$ cat src/rtl/mc_ctrl.sv
// Multicycle MIPS control FSM: sequences IF/ID/EX/MEM/WB with a req/rdy memory
// handshake, illegal-opcode and bus-timeout traps, and a retired-instruction counter.
module mc_ctrl #(
    parameter int unsigned CNT_W   = 32,
    parameter int unsigned ALUOP_W = 4,
    parameter int unsigned MEM_TO  = 0
) (
    input  logic               clk,
    input  logic               rstn,
    input  logic [5:0]         op,
    input  logic [5:0]         funct,
    input  logic               zero,
    input  logic               mem_rdy,
    output logic               mem_req,
    output logic               mem_we,
    output logic               mem_sel,
    output logic               ir_write,
    output logic               pc_write,
    output logic               reg_write,
    output logic               ext_op,
    output logic [ALUOP_W-1:0] alu_op,
    output logic               alu_srcb,
    output logic               areg_sel,
    output logic [1:0]         npc_op,
    output logic [1:0]         gpr_sel,
    output logic [1:0]         wd_sel,
    output logic               illegal,
    output logic               bus_err,
    output logic [2:0]         state_o,
    output logic [CNT_W-1:0]   instret
);

    localparam int unsigned TO_W   = (MEM_TO < 2) ? 1 : $clog2(MEM_TO + 1);
    localparam int unsigned TO_LIM = (MEM_TO == 0) ? 0 : MEM_TO - 1;

    typedef enum logic [2:0] {
        S_IF   = 3'd0,
        S_ID   = 3'd1,
        S_EX   = 3'd2,
        S_MEM  = 3'd3,
        S_WB   = 3'd4,
        S_TRAP = 3'd7
    } state_e;

    localparam logic [3:0] ALU_NOP = 4'd0, ALU_ADD = 4'd1, ALU_SUB = 4'd2, ALU_AND = 4'd3,
                           ALU_OR = 4'd4, ALU_SLT = 4'd5, ALU_SLTU = 4'd6, ALU_NOR = 4'd7,
                           ALU_SLL = 4'd8, ALU_SRL = 4'd9, ALU_SRA = 4'd10;
    localparam logic [1:0] NPC_PLUS4 = 2'd0, NPC_BRANCH = 2'd1, NPC_JUMP = 2'd2, NPC_JR = 2'd3;
    localparam logic [1:0] GPR_RD = 2'd0, GPR_RT = 2'd1, GPR_R31 = 2'd2;
    localparam logic [1:0] WD_ALU = 2'd0, WD_MEM = 2'd1, WD_PC = 2'd2;

    state_e             state_q, state_d;
    logic               illegal_q, illegal_d;
    logic               bus_err_q, bus_err_d;
    logic [CNT_W-1:0]   instret_q, instret_d;
    logic [TO_W-1:0]    to_cnt_q, to_cnt_d;
    logic               retire_c, wait_c, to_hit_c;

    logic       dec_legal, dec_j, dec_jr, dec_jal, dec_jalr, dec_beq, dec_bne;
    logic       dec_lw, dec_sw, dec_rt, dec_shift, dec_ext, dec_srcb;
    logic [3:0] dec_alu;

    // Instruction decode from IR fields
    always_comb begin
        dec_legal = 1'b0; dec_j = 1'b0; dec_jr = 1'b0; dec_jal = 1'b0; dec_jalr = 1'b0;
        dec_beq = 1'b0; dec_bne = 1'b0; dec_lw = 1'b0; dec_sw = 1'b0; dec_rt = 1'b0;
        dec_shift = 1'b0; dec_ext = 1'b0; dec_srcb = 1'b0; dec_alu = ALU_NOP;
        case (op)
            6'h00: begin
                dec_legal = 1'b1;
                case (funct)
                    6'h20, 6'h21: dec_alu = ALU_ADD;
                    6'h22, 6'h23: dec_alu = ALU_SUB;
                    6'h24:        dec_alu = ALU_AND;
                    6'h25:        dec_alu = ALU_OR;
                    6'h27:        dec_alu = ALU_NOR;
                    6'h2A:        dec_alu = ALU_SLT;
                    6'h2B:        dec_alu = ALU_SLTU;
                    6'h00:        begin dec_alu = ALU_SLL; dec_shift = 1'b1; end
                    6'h02:        begin dec_alu = ALU_SRL; dec_shift = 1'b1; end
                    6'h03:        begin dec_alu = ALU_SRA; dec_shift = 1'b1; end
                    6'h08:        dec_jr = 1'b1;
                    6'h09:        dec_jalr = 1'b1;
                    default:      dec_legal = 1'b0;
                endcase
            end
            6'h08: begin dec_legal = 1'b1; dec_rt = 1'b1; dec_alu = ALU_ADD; dec_ext = 1'b1; dec_srcb = 1'b1; end
            6'h0D: begin dec_legal = 1'b1; dec_rt = 1'b1; dec_alu = ALU_OR; dec_srcb = 1'b1; end
            6'h23: begin dec_legal = 1'b1; dec_rt = 1'b1; dec_lw = 1'b1; dec_alu = ALU_ADD; dec_ext = 1'b1; dec_srcb = 1'b1; end
            6'h2B: begin dec_legal = 1'b1; dec_sw = 1'b1; dec_alu = ALU_ADD; dec_ext = 1'b1; dec_srcb = 1'b1; end
            6'h04: begin dec_legal = 1'b1; dec_beq = 1'b1; dec_alu = ALU_SUB; end
            6'h05: begin dec_legal = 1'b1; dec_bne = 1'b1; dec_alu = ALU_SUB; end
            6'h02: begin dec_legal = 1'b1; dec_j = 1'b1; end
            6'h03: begin dec_legal = 1'b1; dec_jal = 1'b1; end
            default: ;
        endcase
    end

    // Bus timeout: rdy arriving on the limit cycle takes priority over the trap
    assign wait_c   = ((state_q == S_IF) || (state_q == S_MEM)) && !mem_rdy;
    assign to_hit_c = (MEM_TO != 0) && wait_c && (to_cnt_q == TO_W'(TO_LIM));

    always_ff @(posedge clk) begin
        if (!rstn) state_q <= S_IF;
        else       state_q <= state_d;
    end

    always_comb begin
        state_d  = state_q;
        retire_c = 1'b0;
        case (state_q)
            S_IF: begin
                if (mem_rdy)       state_d = S_ID;
                else if (to_hit_c) state_d = S_TRAP;
            end
            S_ID: begin
                if (!dec_legal)                  state_d = S_TRAP;
                else if (dec_j || dec_jr)        begin state_d = S_IF; retire_c = 1'b1; end
                else if (dec_jal || dec_jalr)    state_d = S_WB;
                else                             state_d = S_EX;
            end
            S_EX: begin
                if (dec_beq || dec_bne)          begin state_d = S_IF; retire_c = 1'b1; end
                else if (dec_lw || dec_sw)       state_d = S_MEM;
                else                             state_d = S_WB;
            end
            S_MEM: begin
                if (mem_rdy) begin
                    if (dec_lw) state_d = S_WB;
                    else        begin state_d = S_IF; retire_c = 1'b1; end
                end else if (to_hit_c) begin
                    state_d = S_TRAP;
                end
            end
            S_WB:    begin state_d = S_IF; retire_c = 1'b1; end
            S_TRAP:  state_d = S_TRAP;
            default: state_d = S_IF;
        endcase
    end

    always_comb begin
        illegal_d = illegal_q | ((state_q == S_ID) && !dec_legal);
        bus_err_d = bus_err_q | to_hit_c;
        instret_d = instret_q + CNT_W'(retire_c);
        to_cnt_d  = '0;
        if ((MEM_TO != 0) && wait_c && (state_d == state_q)) to_cnt_d = to_cnt_q + TO_W'(1);
    end

    always_ff @(posedge clk) begin
        if (!rstn) begin
            illegal_q <= 1'b0;
            bus_err_q <= 1'b0;
            instret_q <= '0;
            to_cnt_q  <= '0;
        end else begin
            illegal_q <= illegal_d;
            bus_err_q <= bus_err_d;
            instret_q <= instret_d;
            to_cnt_q  <= to_cnt_d;
        end
    end

    // Per-state datapath enables; everything is held at 0 while in reset
    always_comb begin
        mem_req = 1'b0; mem_we = 1'b0; mem_sel = 1'b0; ir_write = 1'b0; pc_write = 1'b0;
        reg_write = 1'b0; ext_op = 1'b0; alu_op = '0; alu_srcb = 1'b0; areg_sel = 1'b0;
        npc_op = NPC_PLUS4; gpr_sel = GPR_RD; wd_sel = WD_ALU;
        if (rstn) begin
            case (state_q)
                S_IF: begin
                    mem_req = 1'b1;
                    if (mem_rdy) begin ir_write = 1'b1; pc_write = 1'b1; end
                end
                S_ID: begin
                    if (dec_j)       begin pc_write = 1'b1; npc_op = NPC_JUMP; end
                    else if (dec_jr) begin pc_write = 1'b1; npc_op = NPC_JR; end
                end
                S_EX: begin
                    alu_op   = ALUOP_W'(dec_alu);
                    alu_srcb = dec_srcb;
                    areg_sel = dec_shift;
                    ext_op   = dec_ext;
                    if (dec_beq || dec_bne) begin
                        npc_op   = NPC_BRANCH;
                        pc_write = (dec_beq & zero) | (dec_bne & ~zero);
                    end
                end
                S_MEM: begin
                    mem_req = 1'b1;
                    mem_sel = 1'b1;
                    mem_we  = dec_sw;
                end
                S_WB: begin
                    reg_write = 1'b1;
                    if (dec_rt)                    gpr_sel = GPR_RT;
                    else if (dec_jal || dec_jalr)  gpr_sel = GPR_R31;
                    if (dec_lw)                    wd_sel = WD_MEM;
                    else if (dec_jal || dec_jalr)  wd_sel = WD_PC;
                    if (dec_jal)       begin pc_write = 1'b1; npc_op = NPC_JUMP; end
                    else if (dec_jalr) begin pc_write = 1'b1; npc_op = NPC_JR; end
                end
                default: ;
            endcase
        end
    end

    assign state_o = rstn ? 3'(state_q) : 3'd0;
    assign illegal = rstn & illegal_q;
    assign bus_err = rstn & bus_err_q;
    assign instret = rstn ? instret_q : '0;

endmodule
$ cat config.mk
export PLATFORM = ihp-sg13g2
export DESIGN_NAME = mc_ctrl
export DESIGN_NICKNAME = d
export VERILOG_FILES = /design/src/rtl/mc_ctrl.sv
export SDC_FILE = /design/constraint.sdc
export NUM_CORES = 1
export LEC_CHECK = 0
export ABC_AREA = 1
export BUFFER_PORTS_ARGS = -buffer_cell sg13g2_buf_2
export CAP_MARGIN = 30
export CORE_MARGIN = 20
export CORE_UTILIZATION = 31
export CTS_CLUSTER_DIAMETER = 80
export CTS_CLUSTER_SIZE = 8
export DETAILED_ROUTE_END_ITERATION = 10
export PLACE_DENSITY = 0.58
export SLEW_MARGIN = 5
export SYNTH_ARGS = -nofsm -noshare
export SYNTH_HDL_FRONTEND = slang
export SYNTH_SLANG_ARGS = --single-unit
$ cat constraint.sdc
create_clock -name clk -period 2.7 [get_ports clk]
set_clock_uncertainty 0.1 [all_clocks]
set_input_delay 0.405 -clock clk [delete_from_list [all_inputs] [get_ports clk]]
set_output_delay 0.405 -clock clk [all_outputs]
set_load 0.005 [all_outputs]
== Yosys cells after proc, flatten, opt, wreduce, memory -nomap -nowiden ==
Cells that the tools add are included.

* Add/subtract/negate cells: 1
* Equality and inequality tests: 28
* Mux-type cells: 76
* Bitwise operators: 6
* Reductions and logical operators: 20

{| class="wikitable"
|+ Operator list
! cell !! number
|-
| 6-bit equality test, second input constant || 11
|-
| 1-bit two-way mux || 45
|-
| 4-bit one-hot mux with 10 select lines || 1
|-
| 32-bit by 1-bit adder with 32-bit output || 1
|-
| 32-bit two-way mux || 1
|-
| 3-bit two-way mux || 9
|-
| 6-bit by 2-bit equality test with 1-bit output, second input constant || 4
|-
| 6-bit by 4-bit equality test with 1-bit output, second input constant || 4
|-
| 2-bit two-way mux || 12
|-
| 4-bit one-hot mux with 4 select lines || 1
|-
| 3-bit one-hot mux with 5 select lines || 1
|-
| 14-bit OR reduction || 1
|-
| 6-bit by 3-bit equality test with 1-bit output, second input constant || 2
|-
| 6-bit logical NOT || 2
|-
| 3-bit OR reduction || 3
|-
| 4-bit two-way mux || 2
|-
| 1-bit one-hot mux with 4 select lines || 2
|-
| 2-bit OR reduction || 4
|-
| 8-bit OR reduction || 1
|-
| 3-bit by 2-bit equality test with 1-bit output, second input constant || 2
|-
| 3-bit equality test, second input constant || 2
|-
| 2-bit one-hot mux with 3 select lines || 1
|-
| 1-bit logical OR || 4
|-
| 2-bit inequality test, second input constant || 2
|-
| other kinds (10) || 13
|}

* Flip-flop bits (word level): 36
* Logic and storage cells: 134

== Logic depth before layout (Yosys ltp) ==
Gate-level depths: netlist of run 1.

* Depth in word-level cells: 8
* Gate-level depth with buffers: 22
* Gate-level depth less buffers: 22

== Least setup slack after synthesis of run 1 ==
Ideal clock, no wire load.

* Path type: input to register
* Start: input port funct[5]
* End: register instret_q[31]
* Arrival: 2.662 ns
* Required time: 2.481 ns
* Slack: -0.181 ns
* Stages: 20
* Path buffers: 0
* Cells stage by stage: inv_2 -> nand2b_1 -> nor2_1 -> nand3_1 -> nand2_2 -> nand2_2 -> nand2_2 -> nand4_1 -> nor3_2 -> nand4_1 -> nor3_2 -> nand4_1 -> nor3_2 -> nand4_1 -> nor3_2 -> nand4_1 -> nor3_2 -> nand3_1 -> nand2b_2 -> nor2b_2

* Longest elaborated chain between the ends: 8
* Elaborated cells on any way between the ends: 24

{| class="wikitable"
|+ Ends and longest elaborated chain
! element !! RTL line !! RTL
|-
| from (decl) || 11 || <nowiki>input logic [5:0] funct,</nowiki>
|-
| parallel branches: the longest is 5 deep, another holds 14-bit OR reduction || n/a ||
|-
| 1-bit two-way mux * || 117 || <nowiki>if (!dec_legal) state_d = S_TRAP;</nowiki>
|-
| 1-bit one-hot mux with 4 select lines * || 111 || <nowiki>case (state_q)</nowiki>
|-
| 32-bit by 1-bit adder with 32-bit output * || 144 || <nowiki>instret_d = instret_q + CNT_W'(retire_c);</nowiki>
|-
| to (signal assigned) || 158 || <nowiki>instret_q <= instret_d;</nowiki>
|-
| to (decl) || 55 || <nowiki>logic [CNT_W-1:0] instret_q, instret_d;</nowiki>
|}

Mark *: on every way between the ends.
A chain may end at the register's enable or synchronous reset.

== Worst setup path after layout of run 1 ==
* Start: input port op[2]
* End: register instret_q[31]

* Longest elaborated chain between the ends: 7
* Elaborated cells on any way between the ends: 25

{| class="wikitable"
|+ Ends and longest elaborated chain
! element !! RTL line !! RTL
|-
| from (decl) || 10 || <nowiki>input logic [5:0] op,</nowiki>
|-
| parallel branches: the longest is 5 deep, another holds 8-bit OR reduction || n/a ||
|-
| 1-bit one-hot mux with 4 select lines * || 111 ||
|-
| 32-bit by 1-bit adder with 32-bit output * || 144 ||
|}

Marks and branches as above.

==> results of run 1 <==
==> placed cells by master (no fill, tap or decap), drive strengths merged <==
master,Yosys,routed
a21o,2,2
a21oi,14,14
a221oi,1,1
and2,2,2
and3,1,1
and4,1,1
buf,11,149
dfrbpq,36,36
inv,91,95
nand2,77,77
nand2b,10,10
nand3,13,13
nand3b,1,1
nand4,9,9
nor2,59,59
nor2b,7,7
nor3,44,44
nor4,2,2
o21ai,7,7
tiehi,1,36
tielo,1,1
==> worst max-delay path, cell delays in order <==
cell	delay (ns)
buf_16	0.06
nor2_2	0.08
nor2b_2	0.13
nand3_1	0.11
nand2_2	0.06
nand2_2	0.06
nand2_2	0.05
nand4_1	0.14
nor3_2	0.11
nand4_1	0.18
nor3_2	0.12
nand4_1	0.11
buf_2	0.11
nor3_2	0.08
nand4_1	0.15
nor3_2	0.11
nand4_1	0.13
buf_1	0.11
nor3_2	0.10
nand3_1	0.13
nand2b_2	0.05
nor2b_2	0.09
==> per-layer routing <==
metal / part of all wire / vias to the layer above / global-route usage
Metal1: - / 1535 / -
Metal2: 0.55 / 1121 / 0.129
Metal3: 0.44 / 28 / 0.0846
Metal4: 0.016 / 0 / 0
Metal5: 0 / - / 0
==> cell usage after synthesis (2+ instances only) <==
| library cell | number |
|---|---|
| a21o_1 | 2 |
| a21oi_1 | 13 |
| and2_1 | 2 |
| buf_1 | 10 |
| dfrbpq_1 | 36 |
| inv_1 | 87 |
| inv_2 | 4 |
| nand2_1 | 73 |
| nand2_2 | 4 |
| nand2b_1 | 9 |
| nand3_1 | 13 |
| nand4_1 | 9 |
| nor2_1 | 56 |
| nor2_2 | 3 |
| nor2b_1 | 4 |
| nor2b_2 | 3 |
| nor3_1 | 38 |
| nor3_2 | 6 |
| nor4_1 | 2 |
| o21ai_1 | 7 |
==> cell families (layout without fill, tap and decap cells) <==
kind of cell / Yosys count / count (layout) / synth area share
AOI/OAI and AO/OA: 24 / 24 / 0.0522
buffers and inverters: 102 / 244 / 0.129
DFF: 36 / 36 / 0.390
other: 2 / 37 / 0.00321
and+or+nand+nor: 226 / 226 / 0.425
==> final timing paths <==
| path | start | to | slack (ns) | cells past startpoint |
|---|---|---|---|---|
| worst min-delay path | illegal_q | illegal_q | 0.20 | 2 |
| worst max-delay path | op[2] | instret_q[31] | 0.03 | 22 |
| worst max register to register | state_q[2] | instret_q[31] | 0.07 | 20 |
| worst min register to register | illegal_q | illegal_q | 0.20 | 2 |
==> power by group through the flow <==
stage	logic, W	registers, W	clock network, W
after global placement	0.000175	0.000775	0
after global routing	0.000207	0.000767	0.000276
after CTS	0.000178	0.000765	0.000258
final	0.000181	0.000766	0.000247
after detailed placement	0.000178	0.000774	0
after floorplan	0.000105	0.000771	0
==> metrics by stage <==
stage / setup slack [ns] / instance area [um2] / power, W / hold slack, ns / cells
final: 0.0255 / 6120 / 0.00119 / 0.196 / 567
after global routing: -0.180 / 6120 / 0.00125 / 0.221 / 567
after CTS: 0.0727 / 5910 / 0.00120 / 0.199 / 555
after detailed placement: -0.157 / 5760 / 0.000952 / 0.188 / 542
after global placement: -0.131 / 5760 / 0.000949 / 0.183 / 542
after floorplan: -0.179 / 4780 / 0.000876 / 0.169 / 425
==> sequential cells by signal (all words and copies together), names as in the netlist <==
name / cells
illegal_q: 1
state_q: 3
instret_q: 32
==> final cells by class <==
| class | count | area share |
|---|---|---|
| Sequential cell | 36 | 0.288 |
| Clock inverter | 4 | 0.00356 |
| Timing Repair Buffer | 140 | 0.197 |
| Multi-Input combinational cell | 250 | 0.363 |
| Clock buffer | 9 | 0.0213 |
| Tie cell | 37 | 0.0439 |
| Inverter | 91 | 0.0839 |
==> repair_timing <==
| item | in CTS | in global routing |
|---|---|---|
| resized for setup | 0 | 23 |
| setup buffers | 0 | 17 |
| endpoints found under the setup margin | 0 | 10 |
==> impl_results.md, run 1 <==
- Cell count after synthesis: 390
- Mapped Area: 0.00452 mm2
- Hold_buf cts: 0
- Worst-path maximum fanout: 4
- Reg clk slew, reported paths: 0.04 ns
- Tcrit/Tclk final: 0.991
- Max-slew headroom: 0.887
- Hpwl dp: 8.23 mm
- Core area: 0.0141 mm2
- Remaining Overflow, GRT: 0
- Share of cells above drive strength 1: 0.219
- Syn_area_per_cell: 11.6 um2
- Area leader, netlist: dfrbpq_1
- Slew Limit Fails: 0
- MaxCap Viol Count: 0
- WL/cell: 17.3 um
- Register area: 0.00176 mm2
- Switching Fraction: 0.202
- CTS root buf: buf_4
- Metal4 WL post-DR: 156 um
- CTS max path bufs: 2
- DR iter-0 viols: 86
- # DRC: 0
- Via density: 4.73
- Synth warnings: 1
- Sw power: 0.000241 W
- Multi-input logic area: 0.00222 mm2
- Final Util: 0.433
- CTS Buf Count: 9
- Die Y: 161 um
- Number of cell rows: 31
- Clk network pwr share: 0.207
- Vias: 2684
- Remaining antenna violation count: 0
- Final setup violation count: 0
- Worst Path Required: 2.70 ns
- Max Fclk: 0.374 GHz
- Count of cell types in the netlist: 29
- Worst IR Drop VDD: 9.87 mV
- Setup tns final: 0 ns
- Clock Latency Late Sink: 0.22 ns
- Seq/Total Area, Yosys: 0.390
- Routed WL: 9.81 mm
- Gpl congestion: 0.514
- Final hold vios: 0
- Arr. time, crit path: 2.68 ns
- Critical path class: in -> reg
- Metal3 wire len: 4.29 mm
- Initial antenna violation count: 0
- Power share of the combinational group: 0.152
- Pwr per Cell Area: 195 mW/mm2
- Die area: 0.0258 mm2
- RSZ-0062 raised after global routing: true
- Largest net degree at the start of global routing: 9
- Initial Utilization: 0.320
- Max-fanout violation count: 0
- P_int: 0.000953 W
- DR pass1 iterations: 4
- Nets@finish: 581
- Synth Register Bits: 36
- Antenna cells: 0
- CTS sink count: 36
- CTS HTree Levels: 3
- CTS tree: built
- Wl on Metal2: 5.36 mm
- Tap Count: 0
- Leakage power: 514 nW
- # IOs: 72
- Vias in the first global route: 2766
- Worst slew pin tran: 0.282 ns
- Total GRT Usage: 0.0522
- Class of the worst hold path: reg -> reg
- Post-synth top area share: 0.390
- Worst setup EP type: flop
- PortBufs: 70
- Filler cells: 947
- Flop pwr share: 0.641
- Ys flop type: dfrbpq_1
- Synthesis-to-finish area growth: 35.4%
- Synth top area cells: dfrbpq_1 (39%), nand2_1 (12%), inv_1 (10%), nor2_1 (9.0%), nor3_1 (7.6%)
- Run status: completed
- Global-route wire length before repair: 15.9 mm
- Die Wd: 161 um
- Min Tclk post-route: 2.67 ns
- CP Launch Type: primary input
No activity file was read; power rests on OpenSTA's default activity.
==> run 2, diff against run 1 <==
PLACE_DENSITY = 0.56   (was 0.58)
clock period = 3.19 ns   (was 2.7 ns; I/O delays follow)
==> run 2 against run 1 <==
Critical path type unchanged. Register-to-register slack improved by 0.17 ns. Non-clock buffer count down 31. Worst hold slack improved by 0.0033 ns. Global-route usage shrank 0.24 points.
==> impl_results.md, run 2 (synthesis results as in run 1) <==
- Run status: completed
- Max-fanout violation count: 0 (unchanged)
- Worst setup EP type: flop
- Slew Limit Fails: 0 (unchanged)
- Non-Filler Instances: 536 (-5.5%)
- Critical path class: in -> reg
- Die area: 0.0258 mm2 (unchanged)
- Max-slew headroom: 0.878 (-0.00989)
- Commonest cells after routing, fill and taps aside: inv_1 (91), nand2_1 (70), buf_2 (69), nor2_1 (55), buf_1 (38)
- Initial Utilization: 0.320 (unchanged)
- Switching Fraction: 0.205 (+0.00317)
- Tap Count: 0 (unchanged)
- P_int: 0.000801 W (-16%)
- Flop pwr share: 0.645 (+0.004)
- Global-route wire length before repair: 14.9 mm (-6.3%)
- DR iter-0 viols: 91 (+5.8%)
- Filler cells: 951 (+0.42%)
- Largest net degree at the start of global routing: 9 (unchanged)
- CTS HTree Levels: 3 (unchanged)
- Min Tclk post-route: 3.04 ns
- Number of cell rows: 31 (unchanged)
- Vias in the first global route: 2593 (-6.3%)
- Clk network pwr share: 0.213 (+0.006)
- Total power: 0.00101 W (-16%)
- Remaining antenna violation count: 0 (unchanged)
- Placed cell count: 500 (-7.7%)
- Clock Latency Late Sink: 0.22 ns (about the same)
- Via density: 4.90 (+3.5%)
- Final hold vios: 0 (unchanged)
- Gpl congestion: 0.506 (-1.5%)
- Worst slew pin tran: 0.307 ns (+0.0248 ns)
- Routed WL: 9.63 mm (-1.8%)
- Reg with most FFs: instret_q
- Register area: 0.00176 mm2 (unchanged)
- MaxCap Viol Count: 0 (unchanged)
- CTS Buf Count: 9 (unchanged)
- Nets@finish: 550 (-5.3%)
- Vias: 2626 (-2.2%)
- WL/cell: 18.0 um (+3.8%)
- CP Launch Type: primary input
- Class of the worst hold path: reg -> reg
- Hpwl dp: 7.85 mm (-4.7%)
- Top Registers: instret_q: 32 flops, state_q: 3 flops, illegal_q: 1 flops
- Multi-input logic area: 0.00218 mm2 (-1.6%)
- Tcrit/Tclk final: 0.953
- Remaining Overflow, GRT: 0 (unchanged)
- RSZ-0062 raised after global routing: true
- Antenna cells: 0 (unchanged)
- Worst Path Required: 3.19 ns (+0.49 ns)
- CTS sink count: 36 (unchanged)
- PortBufs: 70 (unchanged)
- Total GRT Usage: 0.0498 (-0.00237)
- Pre-CTS setup slack: -0.0840 ns (+0.0731 ns)
- Sw power: 0.000206 W (-14%)
- Arr. time, crit path: 3.04 ns (+0.36 ns)
- Die Y: 161 um (unchanged)
- Synthesis-to-finish area growth: 29.2%
- Initial antenna violation count: 0 (unchanged)
- Final setup violation count: 0 (unchanged)
- Die Wd: 161 um (unchanged)
- Pwr per Cell Area: 173 mW/mm2 (-12%)
- # IOs: 72 (unchanged)
- Reg clk slew, reported paths: 0.04 ns (about the same)
- Leakage power: 531 nW (+3.2%)
- Max reg flops: 32 (unchanged)
- CTS max path bufs: 2 (unchanged)
- Max Fclk: 0.329 GHz
- Share of cells above drive strength 1: 0.201 (-0.0172)
- Power share of the combinational group: 0.142 (-0.010)
- CTS tree: built
- CTS root buf: buf_4
- Most common cell after layout, fill and taps aside: inv_1
- Core area: 0.0141 mm2 (unchanged)
- Final worst slack: 0.150 ns (+0.125 ns)
- Worst-path maximum fanout: 4 (unchanged)
- DR pass1 iterations: 4 (unchanged)
- Worst IR Drop VDD: 1.40 mV (-86%)
- Setup tns final: 0 ns (unchanged)
- # DRC: 0 (unchanged)
-- run 2: cell types whose count changed in the layout (fill, tap and decap cells not counted), sizes merged --
cell / delta
buf: -31
-- run 2: cell type report --
cell class / count / share of cell area
Clock buffer: 9 / 0.0224
Clock inverter: 4 / 0.00373
Multi-Input combinational cell: 250 / 0.374
Tie cell: 37 / 0.0460
Timing Repair Buffer: 109 / 0.166
Sequential cell: 36 / 0.302
Inverter: 91 / 0.0861
-- run 2: path summary, 6_finish.rpt --
| path | startpoint | to | slack (ns) | depth (start not counted) |
|---|---|---|---|---|
| min | illegal_q | illegal_q | 0.20 | 2 |
| max reg2reg | state_q[1] | instret_q[31] | 0.24 | 18 |
| min reg2reg | illegal_q | illegal_q | 0.20 | 2 |
| max | op[0] | instret_q[31] | 0.15 | 21 |
-- run 2: stage by stage --
step	hold WS (ns)	util	cell area, um2
after floorplan	0.169	-	4770
after global placement	0.183	0.386	5440
after detailed placement	0.189	0.386	5440
after CTS	0.200	0.396	5600
after global routing	0.222	0.414	5840
final	0.199	0.414	5840
-- run 2: worst max-delay path, cell delays in order --
cell      delay, ns
buf_2          0.07
inv_2          0.04
nor3_2         0.11
nand3_1        0.15
nand2_2        0.09
a21oi_2        0.07
nand2_2        0.05
nand4_1        0.17
nor3_2         0.14
nand4_1        0.19
nor3_2         0.14
nand4_1        0.18
nor3_2         0.14
nand4_1        0.21
nor3_2         0.17
nand4_1        0.14
buf_2          0.12
nor3_2         0.12
nand3_1        0.14
nand2b_2       0.05
nor2b_2        0.09
-- run 2: timing repair --
action / 4_1_cts / 5_1_grt
resized for setup: 0 / 10
hold buffers: 0 / 0
setup buffers: 0 / 23
setup endpoints to repair: 0 / 6
-- run 2: routing by layer --
metal / track usage / up-vias / routed length [um]
Metal1: - / 1472 / -
Metal2: 0.123 / 1109 / 5240
Metal3: 0.0812 / 45 / 4180
Metal4: 0 / 0 / 206
Metal5: 0 / - / 0
-- run 2: power groups by stage --
stage	combinational, W	clock (W)	sequential [W]
after global placement	0.000137	0	0.000657
after CTS	0.000139	0.000221	0.000649
after global routing	0.000163	0.000240	0.000650
after floorplan	0.0000885	0	0.000653
final	0.000143	0.000214	0.000650
after detailed placement	0.000138	0	0.000657
==> run 3, diff against run 2 <==
CELL_PAD_IN_SITES_DETAIL_PLACEMENT = 0   (was unset)
CELL_PAD_IN_SITES_GLOBAL_PLACEMENT = 1   (was unset)
PLACE_DENSITY = 0.71   (was 0.56)
==> run 3 against run 2 <==
Global-route usage is 0.096 points higher. Critical path depth stayed put. Power fell by 0.42%. Via count down 5.6%. Worst hold slack got worse by 0.0013 ns. Die area unchanged. Cell area down 3.8%. Fmax up 4.6%. Critical path type unchanged. Largest cell class unchanged.
==> impl_results.md, run 3 (synthesis results as in run 1) <==
- Run status: completed
- Antenna cells: 0 (unchanged)
- Arr. time, crit path: 2.91 ns (-0.13 ns)
- Max incr delay on CP: 0.20 ns (about the same)
- CTS root buf: buf_4
- Critical path class: in -> reg
- Leakage power: 539 nW (+1.5%)
- Final Util: 0.398 (-0.0158)
- Share of cells above drive strength 1: 0.198 (-0.00343)
- DR iter-0 viols: 66 (-27%)
- Pwr per Cell Area: 179 mW/mm2 (+3.5%)
- Slowest CP cell: nand4_1
- Reg with most FFs: instret_q
- Slew Limit Fails: 0 (unchanged)
- # DRC: 0 (unchanged)
- Class of the worst hold path: reg -> reg
- Metal4 WL post-DR: 102 um (-50%)
- CTS tree: built
- Tcrit/Tclk final: 0.911 (-0.0422)
- Metal3 wire len: 4.15 mm (-0.62%)
- Top Registers: instret_q: 32 flops, state_q: 3 flops, illegal_q: 1 flops
- MaxCap Viol Count: 0 (unchanged)
- Filler cells: 973 (+2.3%)
- Vias in the first global route: 2515 (-3.0%)
- Max-slew headroom: 0.870 (-0.00798)
- CP Launch Type: primary input
- Nets@finish: 529 (-3.8%)
- CTS max path bufs: 2 (unchanged)
- Worst path cell trace: buf_2 -> nor2_2 -> nor2b_2 -> nand3_1 -> nand2_2 -> nand2_2 -> nand2_2 -> nand4_1 -> nor3_2 -> nand4_1 -> nor3_2 -> nand4_1 -> nor3_2 -> nand4_1 -> nor3_2 -> nand4_1 -> buf_4 -> nor3_2 -> nand3_1 -> nand2b_2 -> nor2b_2
- Most common cell after layout, fill and taps aside: inv_1
- Worst Path Required: 3.20 ns (about the same)
- Hpwl dp: 7.93 mm (+1.1%)
- Largest net degree at the start of global routing: 9 (unchanged)
- Via density: 4.81 (-1.8%)
- Total GRT Usage: 0.0508 (+0.000956)
- Reg clk slew, reported paths: 0.04 ns (about the same)
- Remaining Overflow, GRT: 0 (unchanged)
- Synthesis-to-finish area growth: 24.3%
- Gpl congestion: 0.520 (+2.7%)
- DR pass1 iterations: 4 (unchanged)
- Wl on Metal2: 5.15 mm (-1.7%)
- Max Fclk: 0.344 GHz (+4.6%)
- CTS HTree Levels: 3 (unchanged)
- CTS Buf Count: 9 (unchanged)
- Clock Latency Late Sink: 0.22 ns (about the same)
- Number of cell rows: 31 (unchanged)
- Die Y: 161 um (unchanged)
- Final hold vios: 0 (unchanged)
- Remaining antenna violation count: 0 (unchanged)
- Max reg flops: 32 (unchanged)
- Commonest cells after routing, fill and taps aside: inv_1 (91), nand2_1 (73), buf_2 (70), nor2_1 (56), nor3_1 (38)
- WL/cell: 18.3 um (+1.7%)
- # IOs: 72 (unchanged)
- Routed WL: 9.41 mm (-2.3%)
- Die Wd: 161 um (unchanged)
- Worst setup EP type: flop
- Worst-path maximum fanout: 5 (+1)
- Global-route wire length before repair: 15.1 mm (+1.3%)
- Min Tclk post-route: 2.90 ns (-0.135 ns)
- Worst slew pin tran: 0.327 ns (+0.0200 ns)
- Final setup violation count: 0 (unchanged)
- Worst IR Drop VDD: 1.67 mV (+19%)
- PortBufs: 70 (unchanged)
- Die area: 0.0258 mm2 (unchanged)
- CTS sink count: 36 (unchanged)
- Initial antenna violation count: 0 (unchanged)
- Setup tns final: 0 ns (unchanged)
- Initial Utilization: 0.320 (unchanged)
- Max-fanout violation count: 0 (unchanged)
- Post-cts sizing count: 0 (unchanged)
- Tap Count: 0 (unchanged)
- Core area: 0.0141 mm2 (unchanged)
- Vias: 2478 (-5.6%)
- RSZ-0062 raised after global routing: false
run 3: critical path, delay by kind of cell:
| kind | cells | cell delay (ns) |
|---|---|---|
| buf+inv | 2 | 0.19 |
| simple gates | 19 | 2.25 |
run 3: metal layers:
metal   vias to the layer above  track usage  part of all wire
Metal1                     1436            -                 -
Metal2                     1022        0.128              0.55
Metal3                       20       0.0809              0.44
Metal4                        0            0             0.011
Metal5                        -            0                 0
run 3: where the power goes:
part | total (W) | internal [W] | switching [W]
sequential | 0.000650 | 0.000636 | 0.0000135
combinational | 0.000137 | 0.0000519 | 0.0000852
clock | 0.000217 | 0.000107 | 0.000109
total | 0.00100 | 0.000795 | 0.000208
run 3: worst paths after layout:
kind	start	slack, ns	depth (start not counted)	endpoint
hold reg to reg	illegal_q	0.20	2	illegal_q
setup / recovery	op[3]	0.29	21	instret_q[31]
hold / removal	illegal_q	0.20	2	illegal_q
setup reg to reg	state_q[0]	0.39	20	instret_q[31]
run 3: final cells by class:
cell class,instances,area (um2),share of cell area
Timing Repair Buffer,88,773,0.138
Sequential cell,36,1760,0.314
Clock buffer,9,131,0.0233
Inverter,91,503,0.0895
Multi-Input combinational cell,250,2160,0.384
Tie cell,37,269,0.0478
Clock inverter,4,21.8,0.00388
run 3: metrics by stage:
stage	cells	instance area, um2	total power (W)	worst slack [ns]	hold WS (ns)
after CTS	512	5590	0.00101	0.187	0.202
after detailed placement	499	5440	0.000797	-0.0568	0.189
after global routing	515	5620	0.00105	0.0184	0.216
after global placement	499	5440	0.000796	0.0476	0.182
after floorplan	425	4770	0.000742	0.235	0.169
final	515	5620	0.00100	0.285	0.198
run 3: repair_timing:
item                       CTS  global route
hold buffers                 0             0
setup buffers                0             3
hold endpoints to repair     0             0
setup endpoints to repair    0             5
